**src/rtl/game_pkg.sv**
```systemverilog
// game_pkg: shared game-state, phase and move-direction encodings
package game_pkg;
    typedef enum logic [2:0] {
        GS_IDLE  = 3'd0,
        GS_RUN   = 3'd1,
        GS_OVER  = 3'd2,
        GS_ERR   = 3'd3,
        GS_PAUSE = 3'd4
    } game_state_e;
    // PH_WAIT is the sequencer idle slot between ticks; it never reaches phase_id
    typedef enum logic [2:0] {
        PH_PHYS   = 3'd0,
        PH_COLL   = 3'd1,
        PH_VIEW   = 3'd2,
        PH_RENDER = 3'd3,
        PH_WAIT   = 3'd4
    } phase_e;
    localparam logic [1:0] MOVE_NONE  = 2'b00;
    localparam logic [1:0] MOVE_LEFT  = 2'b01;
    localparam logic [1:0] MOVE_RIGHT = 2'b10;
    function automatic logic [1:0] move_enc(input logic l, input logic r);
        return (l && !r) ? MOVE_LEFT : (r && !l) ? MOVE_RIGHT : MOVE_NONE;
    endfunction
endpackage

```
**src/rtl/game_tick_gen.sv**
```systemverilog
// game_tick_gen: physics tick divider
// Ports: clk, reset (sync, active-high); en advances the counter, clr zeroes it;
//        tick_pulse is high on the cycle the counter wraps from TICK_DIV-1.
module game_tick_gen #(
    parameter int TICK_DIV = 4
) (
    input  logic clk,
    input  logic reset,
    input  logic en,
    input  logic clr,
    output logic tick_pulse
);
    localparam int CW = TICK_DIV > 1 ? $clog2(TICK_DIV) : 1;
    localparam logic [CW-1:0] LAST = CW'(TICK_DIV - 1);
    logic [CW-1:0] cnt_q, cnt_d;
    always_comb begin
        tick_pulse = en && cnt_q == LAST;
        cnt_d = clr ? '0 : !en ? cnt_q : tick_pulse ? '0 : cnt_q + 1'b1;
    end
    always_ff @(posedge clk) cnt_q <= reset ? '0 : cnt_d;
endmodule

```
**src/rtl/game_controller.sv**
```systemverilog
// game_controller: top game FSM sequencing physics/collision/view/render phases
// Ports: clk, reset (sync, active-high); btn_left/right/start player buttons;
//        phase_req/phase_id/phase_done phase handshake; doodle_y/min_y heights;
//        move_dir latched intent; score best min_y; game_state; frame_strobe.
// Build option: GAME_CONTROLLER_PAUSE_EN enables start-button pause in RUN.
// Assumes COORD_W >= SCORE_W; height comparisons are unsigned.
module game_controller
    import game_pkg::*;
#(
    parameter int TICK_DIV      = 4,
    parameter int COORD_W       = 32,
    parameter int SCORE_W       = 16,
    parameter int PHASE_TIMEOUT = 255
) (
    input  logic               clk,
    input  logic               reset,
    input  logic               btn_left,
    input  logic               btn_right,
    input  logic               btn_start,
    output logic               phase_req,
    output logic [2:0]         phase_id,
    input  logic               phase_done,
    output logic [1:0]         move_dir,
    input  logic [COORD_W-1:0] doodle_y,
    input  logic [COORD_W-1:0] min_y,
    output logic [SCORE_W-1:0] score,
    output logic [2:0]         game_state,
    output logic               frame_strobe
);
    localparam int TW = $clog2(PHASE_TIMEOUT + 2);
    game_state_e state_q, state_d;
    phase_e phase_q, phase_d;
    logic phase_req_q, phase_req_d, frame_strobe_q, frame_strobe_d;
    logic overrun_q, overrun_d, start_prev_q, start_edge, done_ok, tick_pulse;
    logic [2:0] phase_id_q, phase_id_d;
    logic [1:0] move_dir_q, move_dir_d;
    logic [SCORE_W-1:0] score_q, score_d, min_sat;
    logic [TW-1:0] timeout_q, timeout_d;
`ifdef GAME_CONTROLLER_PAUSE_EN
    logic pause_pend_q, pause_pend_d;
`endif
    game_tick_gen #(.TICK_DIV(TICK_DIV)) u_tick (
        .clk(clk),
        .reset(reset),
        .en(state_q == GS_RUN),
        .clr(state_q == GS_IDLE && start_edge),
        .tick_pulse(tick_pulse)
    );
    always_comb begin
        start_edge = btn_start && !start_prev_q;
        done_ok = phase_req_q && phase_done;
        // heights above the score range clamp to all-ones instead of wrapping
        min_sat = (|(min_y >> SCORE_W)) ? '1 : min_y[SCORE_W-1:0];
        state_d = state_q;
        phase_d = phase_q;
        phase_req_d = 1'b0;
        phase_id_d = phase_id_q;
        move_dir_d = move_dir_q;
        score_d = score_q;
        frame_strobe_d = 1'b0;
        timeout_d = '0;
        overrun_d = overrun_q;
`ifdef GAME_CONTROLLER_PAUSE_EN
        pause_pend_d = pause_pend_q;
`endif
        case (state_q)
            GS_IDLE: if (start_edge) begin
                state_d = GS_RUN;
                score_d = '0;
                phase_d = PH_WAIT;
            end
            GS_RUN: if (phase_q == PH_WAIT) begin
`ifdef GAME_CONTROLLER_PAUSE_EN
                if (pause_pend_q || start_edge) begin
                    state_d = GS_PAUSE;
                    pause_pend_d = 1'b0;
                end else
`endif
                if (tick_pulse) begin
                    phase_d = PH_PHYS;
                    phase_id_d = PH_PHYS;
                    move_dir_d = move_enc(btn_left, btn_right);
                end
            end else begin
`ifdef GAME_CONTROLLER_PAUSE_EN
                if (start_edge) pause_pend_d = 1'b1;
`endif
                if (tick_pulse) overrun_d = 1'b1;
                if (done_ok) begin
                    if (phase_q == PH_VIEW) score_d = min_sat > score_q ? min_sat : score_q;
                    if (phase_q == PH_RENDER) begin
                        phase_d = PH_WAIT;
                        frame_strobe_d = 1'b1;
                    end else if (phase_q == PH_VIEW && doodle_y < min_y) begin
                        state_d = GS_OVER;
                        phase_d = PH_WAIT;
                    end else begin
                        phase_d = phase_e'(phase_q + 3'd1);
                        phase_id_d = phase_d;
                    end
                end else if (phase_req_q && timeout_q >= TW'(PHASE_TIMEOUT)) begin
                    state_d = GS_ERR;
                    phase_d = PH_WAIT;
                end else begin
                    // request is held low on the entry cycle, so it rises one cycle later
                    phase_req_d = 1'b1;
                    timeout_d = phase_req_q ? timeout_q + 1'b1 : '0;
                end
            end
`ifdef GAME_CONTROLLER_PAUSE_EN
            GS_PAUSE: if (start_edge) state_d = GS_RUN;
`endif
            GS_OVER: if (start_edge) state_d = GS_IDLE;
            default: ;
        endcase
    end
    always_ff @(posedge clk) begin
        if (reset) begin
            state_q <= GS_IDLE;
            phase_q <= PH_WAIT;
            phase_req_q <= 1'b0;
            phase_id_q <= 3'd0;
            move_dir_q <= MOVE_NONE;
            score_q <= '0;
            frame_strobe_q <= 1'b0;
            timeout_q <= '0;
            overrun_q <= 1'b0;
            start_prev_q <= 1'b0;
`ifdef GAME_CONTROLLER_PAUSE_EN
            pause_pend_q <= 1'b0;
`endif
        end else begin
            state_q <= state_d;
            phase_q <= phase_d;
            phase_req_q <= phase_req_d;
            phase_id_q <= phase_id_d;
            move_dir_q <= move_dir_d;
            score_q <= score_d;
            frame_strobe_q <= frame_strobe_d;
            timeout_q <= timeout_d;
            overrun_q <= overrun_d;
            start_prev_q <= btn_start;
`ifdef GAME_CONTROLLER_PAUSE_EN
            pause_pend_q <= pause_pend_d;
`endif
        end
    end
    assign phase_req = phase_req_q;
    assign phase_id = phase_id_q;
    assign move_dir = move_dir_q;
    assign score = score_q;
    assign game_state = state_q;
    assign frame_strobe = frame_strobe_q;
endmodule

```
**config.mk**
```make
export PLATFORM = ihp-sg13g2
export DESIGN_NAME = game_controller
export DESIGN_NICKNAME = d
export VERILOG_FILES = /design/src/rtl/game_pkg.sv /design/src/rtl/game_tick_gen.sv /design/src/rtl/game_controller.sv
export SDC_FILE = /design/constraint.sdc
export NUM_CORES = 1
export LEC_CHECK = 0
export BUFFER_PORTS_ARGS = -buffer_cell sg13g2_buf_2
export CORE_MARGIN = 17
export CORE_UTILIZATION = 60
export CTS_BUF_LIST = sg13g2_buf_8
export DETAILED_ROUTE_END_ITERATION = 7
export PLACE_DENSITY = 0.89
export SYNTH_ARGS = -nofsm -noshare
export SYNTH_HDL_FRONTEND = slang
export SYNTH_SLANG_ARGS = --single-unit
export TNS_END_PERCENT = 30
```
**constraint.sdc**
```tcl
create_clock -name clk -period 5.5 [get_ports clk]
set_clock_uncertainty 0.2 [all_clocks]
set_input_delay 1.1 -clock clk [delete_from_list [all_inputs] [get_ports clk]]
set_output_delay 1.1 -clock clk [all_outputs]
set_load 0.02 [all_outputs]
```
Word level (Yosys, flattened, before mapping):

Index checks and enable logic that the tools add are counted.

* $add $sub $neg: 3
* magnitude comparators: 3
* eq/ne operators: 20
* mux-type cells: 32
* bitwise logic cells: 3
* reductions and logical operators: 25

Operators by type and width (number)
* $mux W16: 6
* $mux W3: 18
* $lt A32 B32 Y1: 1
* $pmux W16 S2: 1
* $ne A2 B2 Y1 const B: 9
* $gt A16 B16 Y1: 1
* $reduce_or A16 Y1: 1
* $ne A3 B3 Y1 const B: 4
* $add A9 B1 Y9 const B: 1
* $eq A3 B2 Y1 const B: 3
* $ge A9 B8 Y1 const B: 1
* $pmux W3 S3: 1
* $logic_and A1 B1 Y1: 8
* $reduce_or A4 Y1: 2
* $reduce_and A7 Y1: 1
* $mux W2: 3
* $pmux W3 S2: 1
* $reduce_and A6 Y1: 1
* $reduce_or A6 Y1: 1
* $reduce_and A5 Y1: 1
* $ne A4 B4 Y1 const B: 1
* $reduce_and A4 Y1: 1
* $reduce_bool A2 Y1: 2
* $add A3 B1 Y3 const B: 1
* other kinds (11): 16

* bits in registers: 41
* output and inout bits: 26
* word-level logic and storage cells: 96

Depth between registers and ports, before layout:

Gate-level depths: netlist of run 1.

* depth in word-level cells: 8
* mapped depth: 13
* mapped depth without buffers: 9

Hierarchy:

A second synthesis of run 1 with hierarchy kept.

* cell total of the unflattened synthesis: 462
* area total of the unflattened synthesis: 6085.3 um^2

Modules (own cells, without submodules)
* game_controller: instances 1, cells an instance 453, area each 5902.1 um^2, seq. area each 1861.6 um^2
* game_tick_gen: instances 1, cells an instance 9, area each 183.3 um^2, seq. area each 98.0 um^2

Least setup slack after synthesis of run 1:

OpenSTA, ideal clock, no wires.

* path type: input to register
* start: input min_y[25]
* end: register score_q[10] (netlist: score[10])
* arrival: 2.503 ns
* required time: 5.182 ns
* setup slack: 2.679 ns
* stages: 12
* cells stage by stage: nor4_2 > and4_1 > buf_8 > a21oi_2 > a21o_1 > or4_1 > nor4_2 > a221oi_1 > nor2b_1 > buf_8 > buf_16 > mux2_1

* longest elaborated chain between the ends: 7

Ends and longest elaborated chain
* from (decl): line game_controller.sv:25 `input logic [COORD_W-1:0] min_y,`
* $reduce_or A16 Y1 *: line game_controller.sv:53 `min_sat = (|(min_y >> SCORE_W)) ? '1 : min_y[SCORE_W-1:0];`
* $mux W16 *: line game_controller.sv:53
* branches (longest 5 deep; another with $gt A16 B16 Y1)
* to (signal assigned): line game_controller.sv:138 `score_q <= score_d;`
* to (decl): line game_controller.sv:37 `logic [SCORE_W-1:0] score_q, score_d, min_sat;`

Mark *: on every way between the ends. The select of a mux whose other input is x is not followed.
A chain may end at the register's enable or synchronous reset.

Worst setup path after layout of run 1:

* start: input min_y[25]
* end: register score_q[11] (netlist: score[11])

Same word-level chain as after synthesis.

==> results of run 1 <==
worst max-delay path by stage:
stage          startpoint   endpoint  slack, ns  cells past startpoint
3_3_place_gp    min_y[21]  score[14]       1.94                     13
4_1_cts         min_y[25]  score[11]       2.05                     13
6_report        min_y[25]  score[11]       2.03                     13
2_1_floorplan   min_y[25]  score[10]       2.68                     12
3_5_place_dp    min_y[25]  score[11]       1.88                     13
5_1_grt         min_y[25]  score[11]       1.85                     13
flip-flops by register name, summed over array words and instances (netlist names), 2 cells and up:
register / cells
u_tick.cnt_q: 2
game_state: 2
score: 16
phase_q: 3
phase_id: 3
timeout_q: 9
move_dir: 2
final cells by class:
class | instances | area [µm²] | area share (%)
clock buffer | 9 | 212 | 2.94
timing repair buffer | 108 | 954 | 13.2
inverter | 42 | 241 | 3.34
multi-input combinational | 352 | 3550 | 49.2
tie | 42 | 305 | 4.22
sequential | 40 | 1960 | 27.1
kinds of logic after synthesis:
kind of cell | count (synthesis) | synth area share, %
other | 2 | 0.239
xor gates and xnor gates | 19 | 4.55
DFF | 40 | 32.3
and+or+nand+nor | 214 | 31.9
muxes | 17 | 5.09
AOI/OAI and AO/OA | 102 | 17.0
buffers and inverters | 65 | 8.86
where the power goes:
group          switching (mW)  internal [mW]
Clock                  0.0710          0.120
Sequential            0.00631          0.403
Combinational          0.0562         0.0483
Total                   0.134          0.571
layout by cell type, fill, tap and decap left out, types with 11 or more instances in the layout:
master and n:
nand2b_1 22, nor2_1 57, mux2_1 17, a22oi_1 11, tiehi 40, a221oi_1 12
buf_2 94, a21oi_1 29, nor3_1 12, buf_1 14, nand3_1 15, nor2b_1 38
nand2_1 29, o21ai_1 44, dfrbpq_1 40, inv_1 41, xnor2_1 12
critical path, cell delays in order:
cell and delay [ns]:
buf_2 0.08, nor4_2 0.17, nand4_1 0.24, buf_1 0.20
buf_1 0.16, nor2_2 0.09, nor2_1 0.06, or4_1 0.26
o21ai_1 0.14, a221oi_1 0.12, nor2b_1 0.25, buf_1 0.25
mux2_1 0.21
per-layer routing:
metal | GRT usage (%) | vias to the layer above | wire, µm
Metal1 | - | 1821 | -
Metal3 | 13.7 | 109 | 5250
Metal2 | 27.3 | 1512 | 7120
Metal5 | 0 | - | 0
Metal4 | 0 | 0 | 563
==> flow_summary.ini, run 1 <==
[outcome]
status = finished, final reports clean

[timing]
fin_crit_ns = 3.47
finalSetupViolCount = 0
rsz0062_at_grt = no
fmaxAchievable_ghz = 0.288
hold-worst-slack_ns = 0.0933
slew_headroom_pct = 88.5
period_share_pct = 63.1
drv_fanout = 0
slew_viol_final = 0
final_hold_viol_count = 0
fin_tns_setup_ns = 0
setup_ws_ns = 2.03
max_slew.worst_pin.slew_ns = 0.290

[setup_path]
crit_path_end_kind = flop
cp.arrival_ns = 3.32
cp.required_ns = 5.35
critPathLaunchType = input pin
crit_fanout = 8
rr_endpoint = score[11]
path_class = in -> reg
reg2regPathDepth = 10
r2r_start = score[7]
r2r_setup_slack_ns = 3.30

[placed_design]
place_congestion = 0.564
placed_area_um2 = 7010
place_ws_ns = 1.88
io_buffer_count = 94
dp_cells = 584
post-dp-hpwl_um = 10800

[cells_and_area]
final_nets = 665
finalNonFillerCells = 593
nFillCells = 497
area_delta_synth_final_pct = 19.2
antennaDiodeCount = 0
fin_area_um2 = 7220
drive_gt1_share_pct = 19.6
final_util_pct = 73.6

[floorplanning]
core_area_um2 = 9810
dieArea_um2 = 18100
die_y_um = 135
ios = 96
tap_cells = 0
die_x_um = 135
rows = 26
start_util_pct = 61.8

[clocking]
clkSinkCount = 40
cts_resized = 0
cts_buffers = 9
holdBufCountCts = 0
cts_root_buffer = buf_8
htreeDepth = 3
clockBufferDepth = 2
cts.reportedPaths.clkPinSlew_ns = 0.03
clk_latency_ns = 0.17
postCtsSetupBuffers = 0
tritoncts = done

[synth]
yosysSeqAreaShare_pct = 32.3
ys.flop_type = dfrbpq_1
yosysUniqueCellTypes = 36
synth_area_leaders = dfrbpq_1 32%, nor2_1 6.8%, o21ai_1 6.6%
ys_seq_elements = 40
synth_common_cells = 57 x nor2_1, 44 x o21ai_1, 41 x inv_1
syn_avg_cell_area_um2 = 13.2
synth.most_common_cell = nor2_1
syn_area_um2 = 6060
yosys.area.top_type_share_pct = 32.3
synth_area_leader_cell = dfrbpq_1
ys_warn_count = 1
postSynthCellCount = 459

[drt]
dr.pass1.iters = 4
vias_per_cell = 5.80
drc_errors = 0
drt-initial-drc-count = 212
ant_nets = 0
wl_per_cell_um = 21.8
totalWireLength_um = 12900
vias = 3442

[pwr]
power_mw = 0.705
p_leak_nw = 194
p_per_area_nw_per_um2 = 97.6
ir_worst_vdd_v = 0.00117

[grt]
grt_antenna_before_repair = 0
gr-total-overflow = 0
grt_max_degree = 9
grt_pass1_wl_um = 20600
grt_pass1_vias = 3349
grt_usage_pct = 9.85

[hold_path]
hold_class = reg -> reg
hold_end = timeout_q[0]
hold_depth = 1
worstHoldStart = timeout_q[0]

[run]
maxCapViolCount = 0
Note: power is estimated with default switching activity, not from simulation.
==> run 2, diff against run 1 <==
- ABC_AREA: not set -> 1
- CORE_UTILIZATION: 60 -> 56
- PLACE_DENSITY: 0.89 -> 0.85
- clock period: 5.5 -> 3.2 ns (I/O delays scaled with it)
==> run 2 against run 1 <==
Compared with the run above:
- non-clock buffer count is the same
- sequential share of layout area increased by 0.17 points
- final area is 0.63% lower
- combinational power increased to 2.8 times the previous value
- worst setup slack worse by 1.5 ns
- routed wire length is 1.9% higher
- hold slack worse by 0.017 ns
- first-iteration DRC count is 33% higher
- critical path depth rose by 7
- critical endpoint unchanged
==> flow_summary.ini, run 2 <==
[floorplanning]
ios = 96
die_y_um = 137
dieArea_um2 = 18800
die_x_um = 137
tap_cells = 0
rows = 26
core_area_um2 = 10100
start_util_pct = 58.9

[setup_path]
cp.arrival_ns = 2.56
path_buf_inv = 5
crit_path_end_kind = flop
path_cells = buf_2 -> inv_2 -> nand4_1 -> nor2_2 -> nand2_2 -> inv_8 -> buf_1 -> nand2b_1 -> nand2_1 -> nand2_1 -> nor2_2 -> nand2_1 -> a21oi_1 -> a21oi_1 -> nand2_2 -> nand2_2 -> nand2_2 -> buf_2 -> nand2_2 -> nor2b_2
cp.required_ns = 3.05
path_class = in -> reg
r2r_start = timeout_q[0]
max_stage_delay_ns = 0.18
r2r_setup_slack_ns = 1.20
critPathTopFamily = simple AND/OR/NAND/NOR gates
crit_slowest_cell = buf_2
worst_path_most_repeated_cell = nand2_2
critPathLaunchType = input pin
crit_fanout = 8
startpoint = min_y[30]

[pwr]
ir_worst_vdd_v = 0.00215
p_leak_nw = 213
p_per_area_nw_per_um2 = 189

[clocking]
clk_latency_ns = 0.17
cts_root_buffer = buf_8
holdBufCountCts = 0
tritoncts = done
clkSinkCount = 40
htreeDepth = 3
cts.reportedPaths.clkPinSlew_ns = 0.03
postCtsSetupBuffers = 0
cts_buffers = 9
cts_resized = 0
clockBufferDepth = 2

[synth]
syn_area_um2 = 5940
synth_common_cells = 105 x nand2_1, 79 x inv_1, 49 x nor2_1
synth.most_common_cell = nand2_1
postSynthCellCount = 510
yosysSeqAreaShare_pct = 33.0
ys_warn_count = 1
synth_area_leader_cell = dfrbpq_1
syn_avg_cell_area_um2 = 11.7
yosysUniqueCellTypes = 32
ys_seq_elements = 40
synth_area_leaders = dfrbpq_1 33%, nand2_1 13%, inv_1 7.2%
yosys.area.top_type_share_pct = 33.0
ys.flop_type = dfrbpq_1

[grt]
grt_usage_pct = 9.65
grt_pass1_vias = 3579
grt_pass1_wl_um = 21400
grt_antenna_before_repair = 0
gr-total-overflow = 0
grt_max_degree = 9

[cells_and_area]
final_nets = 725
layout_commonest_cell = nand2_1
drive_gt1_share_pct = 23.1
layout_common_cells = 105 x nand2_1, 95 x buf_2, 79 x inv_1
largest_register_ffs = 16
nFillCells = 543
finalNonFillerCells = 653
antennaDiodeCount = 0
area_delta_synth_final_pct = 20.8

[timing]
fin_crit_ns = 2.71
period_share_pct = 84.7
fmaxAchievable_ghz = 0.369
max_slew.worst_pin.slew_ns = 0.403
slew_viol_final = 0
drv_fanout = 0
finalSetupViolCount = 0
final_hold_viol_count = 0
rsz0062_at_grt = no
fin_tns_setup_ns = 0
slew_headroom_pct = 83.9

[hold_path]
worstHoldStart = timeout_q[0]
hold_class = reg -> reg

[drt]
wl_per_cell_um = 20.2
vias_per_cell = 5.52
drt-initial-drc-count = 283
vias = 3604
dr.pass1.iters = 4
drc_errors = 0
ant_nets = 0
totalWireLength_um = 13200

[placed_design]
io_buffer_count = 94
dp_cells = 644
place_congestion = 0.536
post-dp-hpwl_um = 11300

[outcome]
status = finished, final reports clean

[run]
maxCapViolCount = 0
-- run 2: logic make-up after synthesis --
family / share of synthesized area [%]
other cells: 0.244
compound gates: 11.4
simple gates: 41.7
flops: 33.0
xor+xnor: 1.47
buf+inv: 12.2
-- run 2: metal layers --
metal | routed length [µm] | GRT usage [%] | vias up
Metal1 | - | - | 1893
Metal2 | 7020 | 25.5 | 1607
Metal5 | 26 | 0 | -
Metal4 | 468 | 0.147 | 2
Metal3 | 5670 | 14.4 | 102
-- run 2: worst paths after layout --
path,end,cells past startpoint
max,score[11],20
min,timeout_q[0],1
max reg2reg,game_state[0],19
min reg2reg,timeout_q[0],1
-- run 2: worst reg2reg max path: cells and delay by family (launching register included) --
kind / cells / stage delay [ns]
flops: 1 / 0.19
buf+inv: 6 / 0.37
simple gates: 11 / 1.00
compound gates: 2 / 0.14
-- run 2: cell type report --
| cell class | count | area, µm² | share of cell area, % |
|---|---|---|---|
| Clock buffer | 9 | 212 | 2.96 |
| Inverter | 87 | 506 | 7.05 |
| Multi-Input combinational cell | 367 | 3240 | 45.1 |
| Sequential cell | 40 | 1960 | 27.3 |
| Tie cell | 42 | 305 | 4.25 |
| Timing Repair Buffer | 108 | 956 | 13.3 |
-- run 2: metrics by stage --
stage	cell area [µm²]	power, mW	hold WS (ns)	setup slack [ns]	utilization [%]
floorplan	6230	0.937	0.0463	0.824	-
global placement	6970	1.01	0.0639	0.414	69.0
detailed placement	6970	1.02	0.0703	0.338	69.0
CTS	7180	1.36	0.0784	0.515	71.1
global route	7180	1.42	0.0927	0.296	71.1
finish	7180	1.36	0.0760	0.490	71.1
-- run 2: report_power, final --
part / internal, mW / switching, mW
registers: 0.719 / 0.0161
clock network: 0.206 / 0.127
logic: 0.120 / 0.168
total: 1.05 / 0.311
==> run 3, diff against run 2 <==
- clock period: 3.2 -> 2.83 ns (I/O delays scaled with it)
==> run 3 against run 2 <==
Compared with the run above:
- core utilization rose by 0.22 points
- global-route usage fell by 0.27 points
- routed wire length fell by 2.2%
- die area did not move
- clock power rose by 12%
- sequential power rose by 13%
- power rose by 13%
- sequential cell count did not move
- via count barely moved
- clock-buffer cell count did not move
- cell count rose by 0.15%
- critical path type unchanged
- largest power group unchanged
==> flow_summary.ini, run 3 (same netlist as run 2, synthesis figures left out) <==
[grt]
grtUsagemetal3_pct = 14.1
grt_pass1_wl_um = 20800
busiest_layer = Metal2
metal4_usage_pct = 0
gr-total-overflow = 0
grt_max_degree = 9
grt_usage_pct = 9.38
gr-usage-metal2_pct = 24.8
grt_antenna_before_repair = 0
grt_pass1_vias = 3544

[pwr]
ir_worst_vdd_v = 0.00285
p_per_area_nw_per_um2 = 212
p_leak_nw = 210

[cells_and_area]
final_util_pct = 71.3
largest_register_ffs = 16
final_nets = 726
multi_input_area_um2 = 3240
layout_common_cells = 105 x nand2_1, 94 x buf_2, 79 x inv_1
ff_latch_area_um2 = 1960
drive_gt1_share_pct = 23.1
area_delta_synth_final_pct = 21.2
layout_commonest_cell = nand2_1
antennaDiodeCount = 0
nFillCells = 553

[setup_path]
startpoint = min_y[16]
cp.arrival_ns = 2.43
worst_path_most_repeated_cell = nand2_1
path_cells = buf_2 -> nor2_1 -> nand3_1 -> nor2_2 -> nand2_2 -> inv_8 -> buf_1 -> nand2b_1 -> nand2_1 -> nand2_1 -> nor2_2 -> nand2_1 -> a21oi_1 -> a21oi_1 -> nand2_2 -> nand2_2 -> buf_1 -> nand3_1 -> nand2_1 -> nor2b_1
r2r_setup_slack_ns = 0.91
crit_path_end_kind = flop
rr_endpoint = game_state[0]
crit_fanout = 8
path_class = in -> reg
max_stage_delay_ns = 0.18
crit_slowest_cell = buf_1
critPathLaunchType = input pin
endpoint = score[3]
reg2regPathDepth = 19
cp.required_ns = 2.67
r2r_start = timeout_q[0]

[clocking]
cts.reportedPaths.clkPinSlew_ns = 0.03
cts_resized = 0
clk_latency_ns = 0.17
cts_buffers = 9
htreeDepth = 3
cts_root_buffer = buf_8
postCtsSetupBuffers = 0
clkSinkCount = 40
tritoncts = done
holdBufCountCts = 0
clockBufferDepth = 2

[timing]
finalSetupViolCount = 0
fin_crit_ns = 2.59
fin_tns_setup_ns = 0
fmaxAchievable_ghz = 0.386
setup_ws_ns = 0.240
rsz0062_at_grt = no
drv_fanout = 0
slew_viol_final = 0
final_hold_viol_count = 0
max_slew.worst_pin.slew_ns = 0.394
slew_headroom_pct = 84.3
period_share_pct = 91.5
hold-worst-slack_ns = 0.0688

[floorplanning]
ios = 96
core_area_um2 = 10100
tap_cells = 0
dieArea_um2 = 18800
die_y_um = 137
rows = 26
die_x_um = 137
start_util_pct = 58.9

[drt]
vias = 3602
drt-initial-drc-count = 267
dr.pass1.iters = 5
vias_per_cell = 5.51
drc_errors = 0
totalWireLength_um = 12900
wl_per_cell_um = 19.7
ant_nets = 0

[placed_design]
post-dp-hpwl_um = 11100
io_buffer_count = 94
place_ws_ns = 0.107
place_congestion = 0.535

[outcome]
status = finished, final reports clean

[hold_path]
hold_class = reg -> reg
hold_depth = 1

[run]
maxCapViolCount = 0
==> run 3: cell types whose count changed in the layout (fill, tap and decap cells not counted), sizes merged <==
cell  previous run  this run
buf            117       118
==> run 3: worst min path at each step <==
stage,from,endpoint,slack (ns)
after floorplan,timeout_q[0],timeout_q[0],0.05
after global placement,timeout_q[0],timeout_q[0],0.06
after detailed placement,timeout_q[0],timeout_q[0],0.08
after CTS,timeout_q[0],timeout_q[0],0.07
after global routing,timeout_q[0],timeout_q[0],0.1
final,timeout_q[0],timeout_q[0],0.07
==> run 3: per-layer routing <==
layer,wire length (µm),share of wire (%)
Metal2,6870,53
Metal3,5440,42
Metal5,7,0.054
Metal4,575,4.5
==> run 3: worst max-delay path: cells and delay by family <==
family                 cells  cell delay, ns
AO/OA/AOI/OAI              2            0.17
buffers and inverters      4            0.47
AND/OR/NAND/NOR           14            1.24
==> run 3: layout make-up <==
class / count / share of cell area [%]
Tie cell: 42 / 4.23
Sequential cell: 40 / 27.2
Clock buffer: 9 / 2.95
Multi-Input combinational cell: 367 / 45.0
Inverter: 87 / 7.03
Timing Repair Buffer: 109 / 13.6
==> run 3: stage by stage <==
step / instances / area, µm² / power (mW)
after global placement: 645 / 6990 / 1.15
after global routing: 654 / 7200 / 1.60
after floorplan: 550 / 6230 / 1.06
after CTS: 654 / 7200 / 1.53
final: 654 / 7200 / 1.53
after detailed placement: 645 / 6990 / 1.16
==> run 3: power by group <==
part	switching, mW	internal, mW	total [mW]
Combinational	0.186	0.139	0.325
Clock	0.139	0.233	0.372
Sequential	0.0186	0.814	0.832
Total	0.344	1.19	1.53
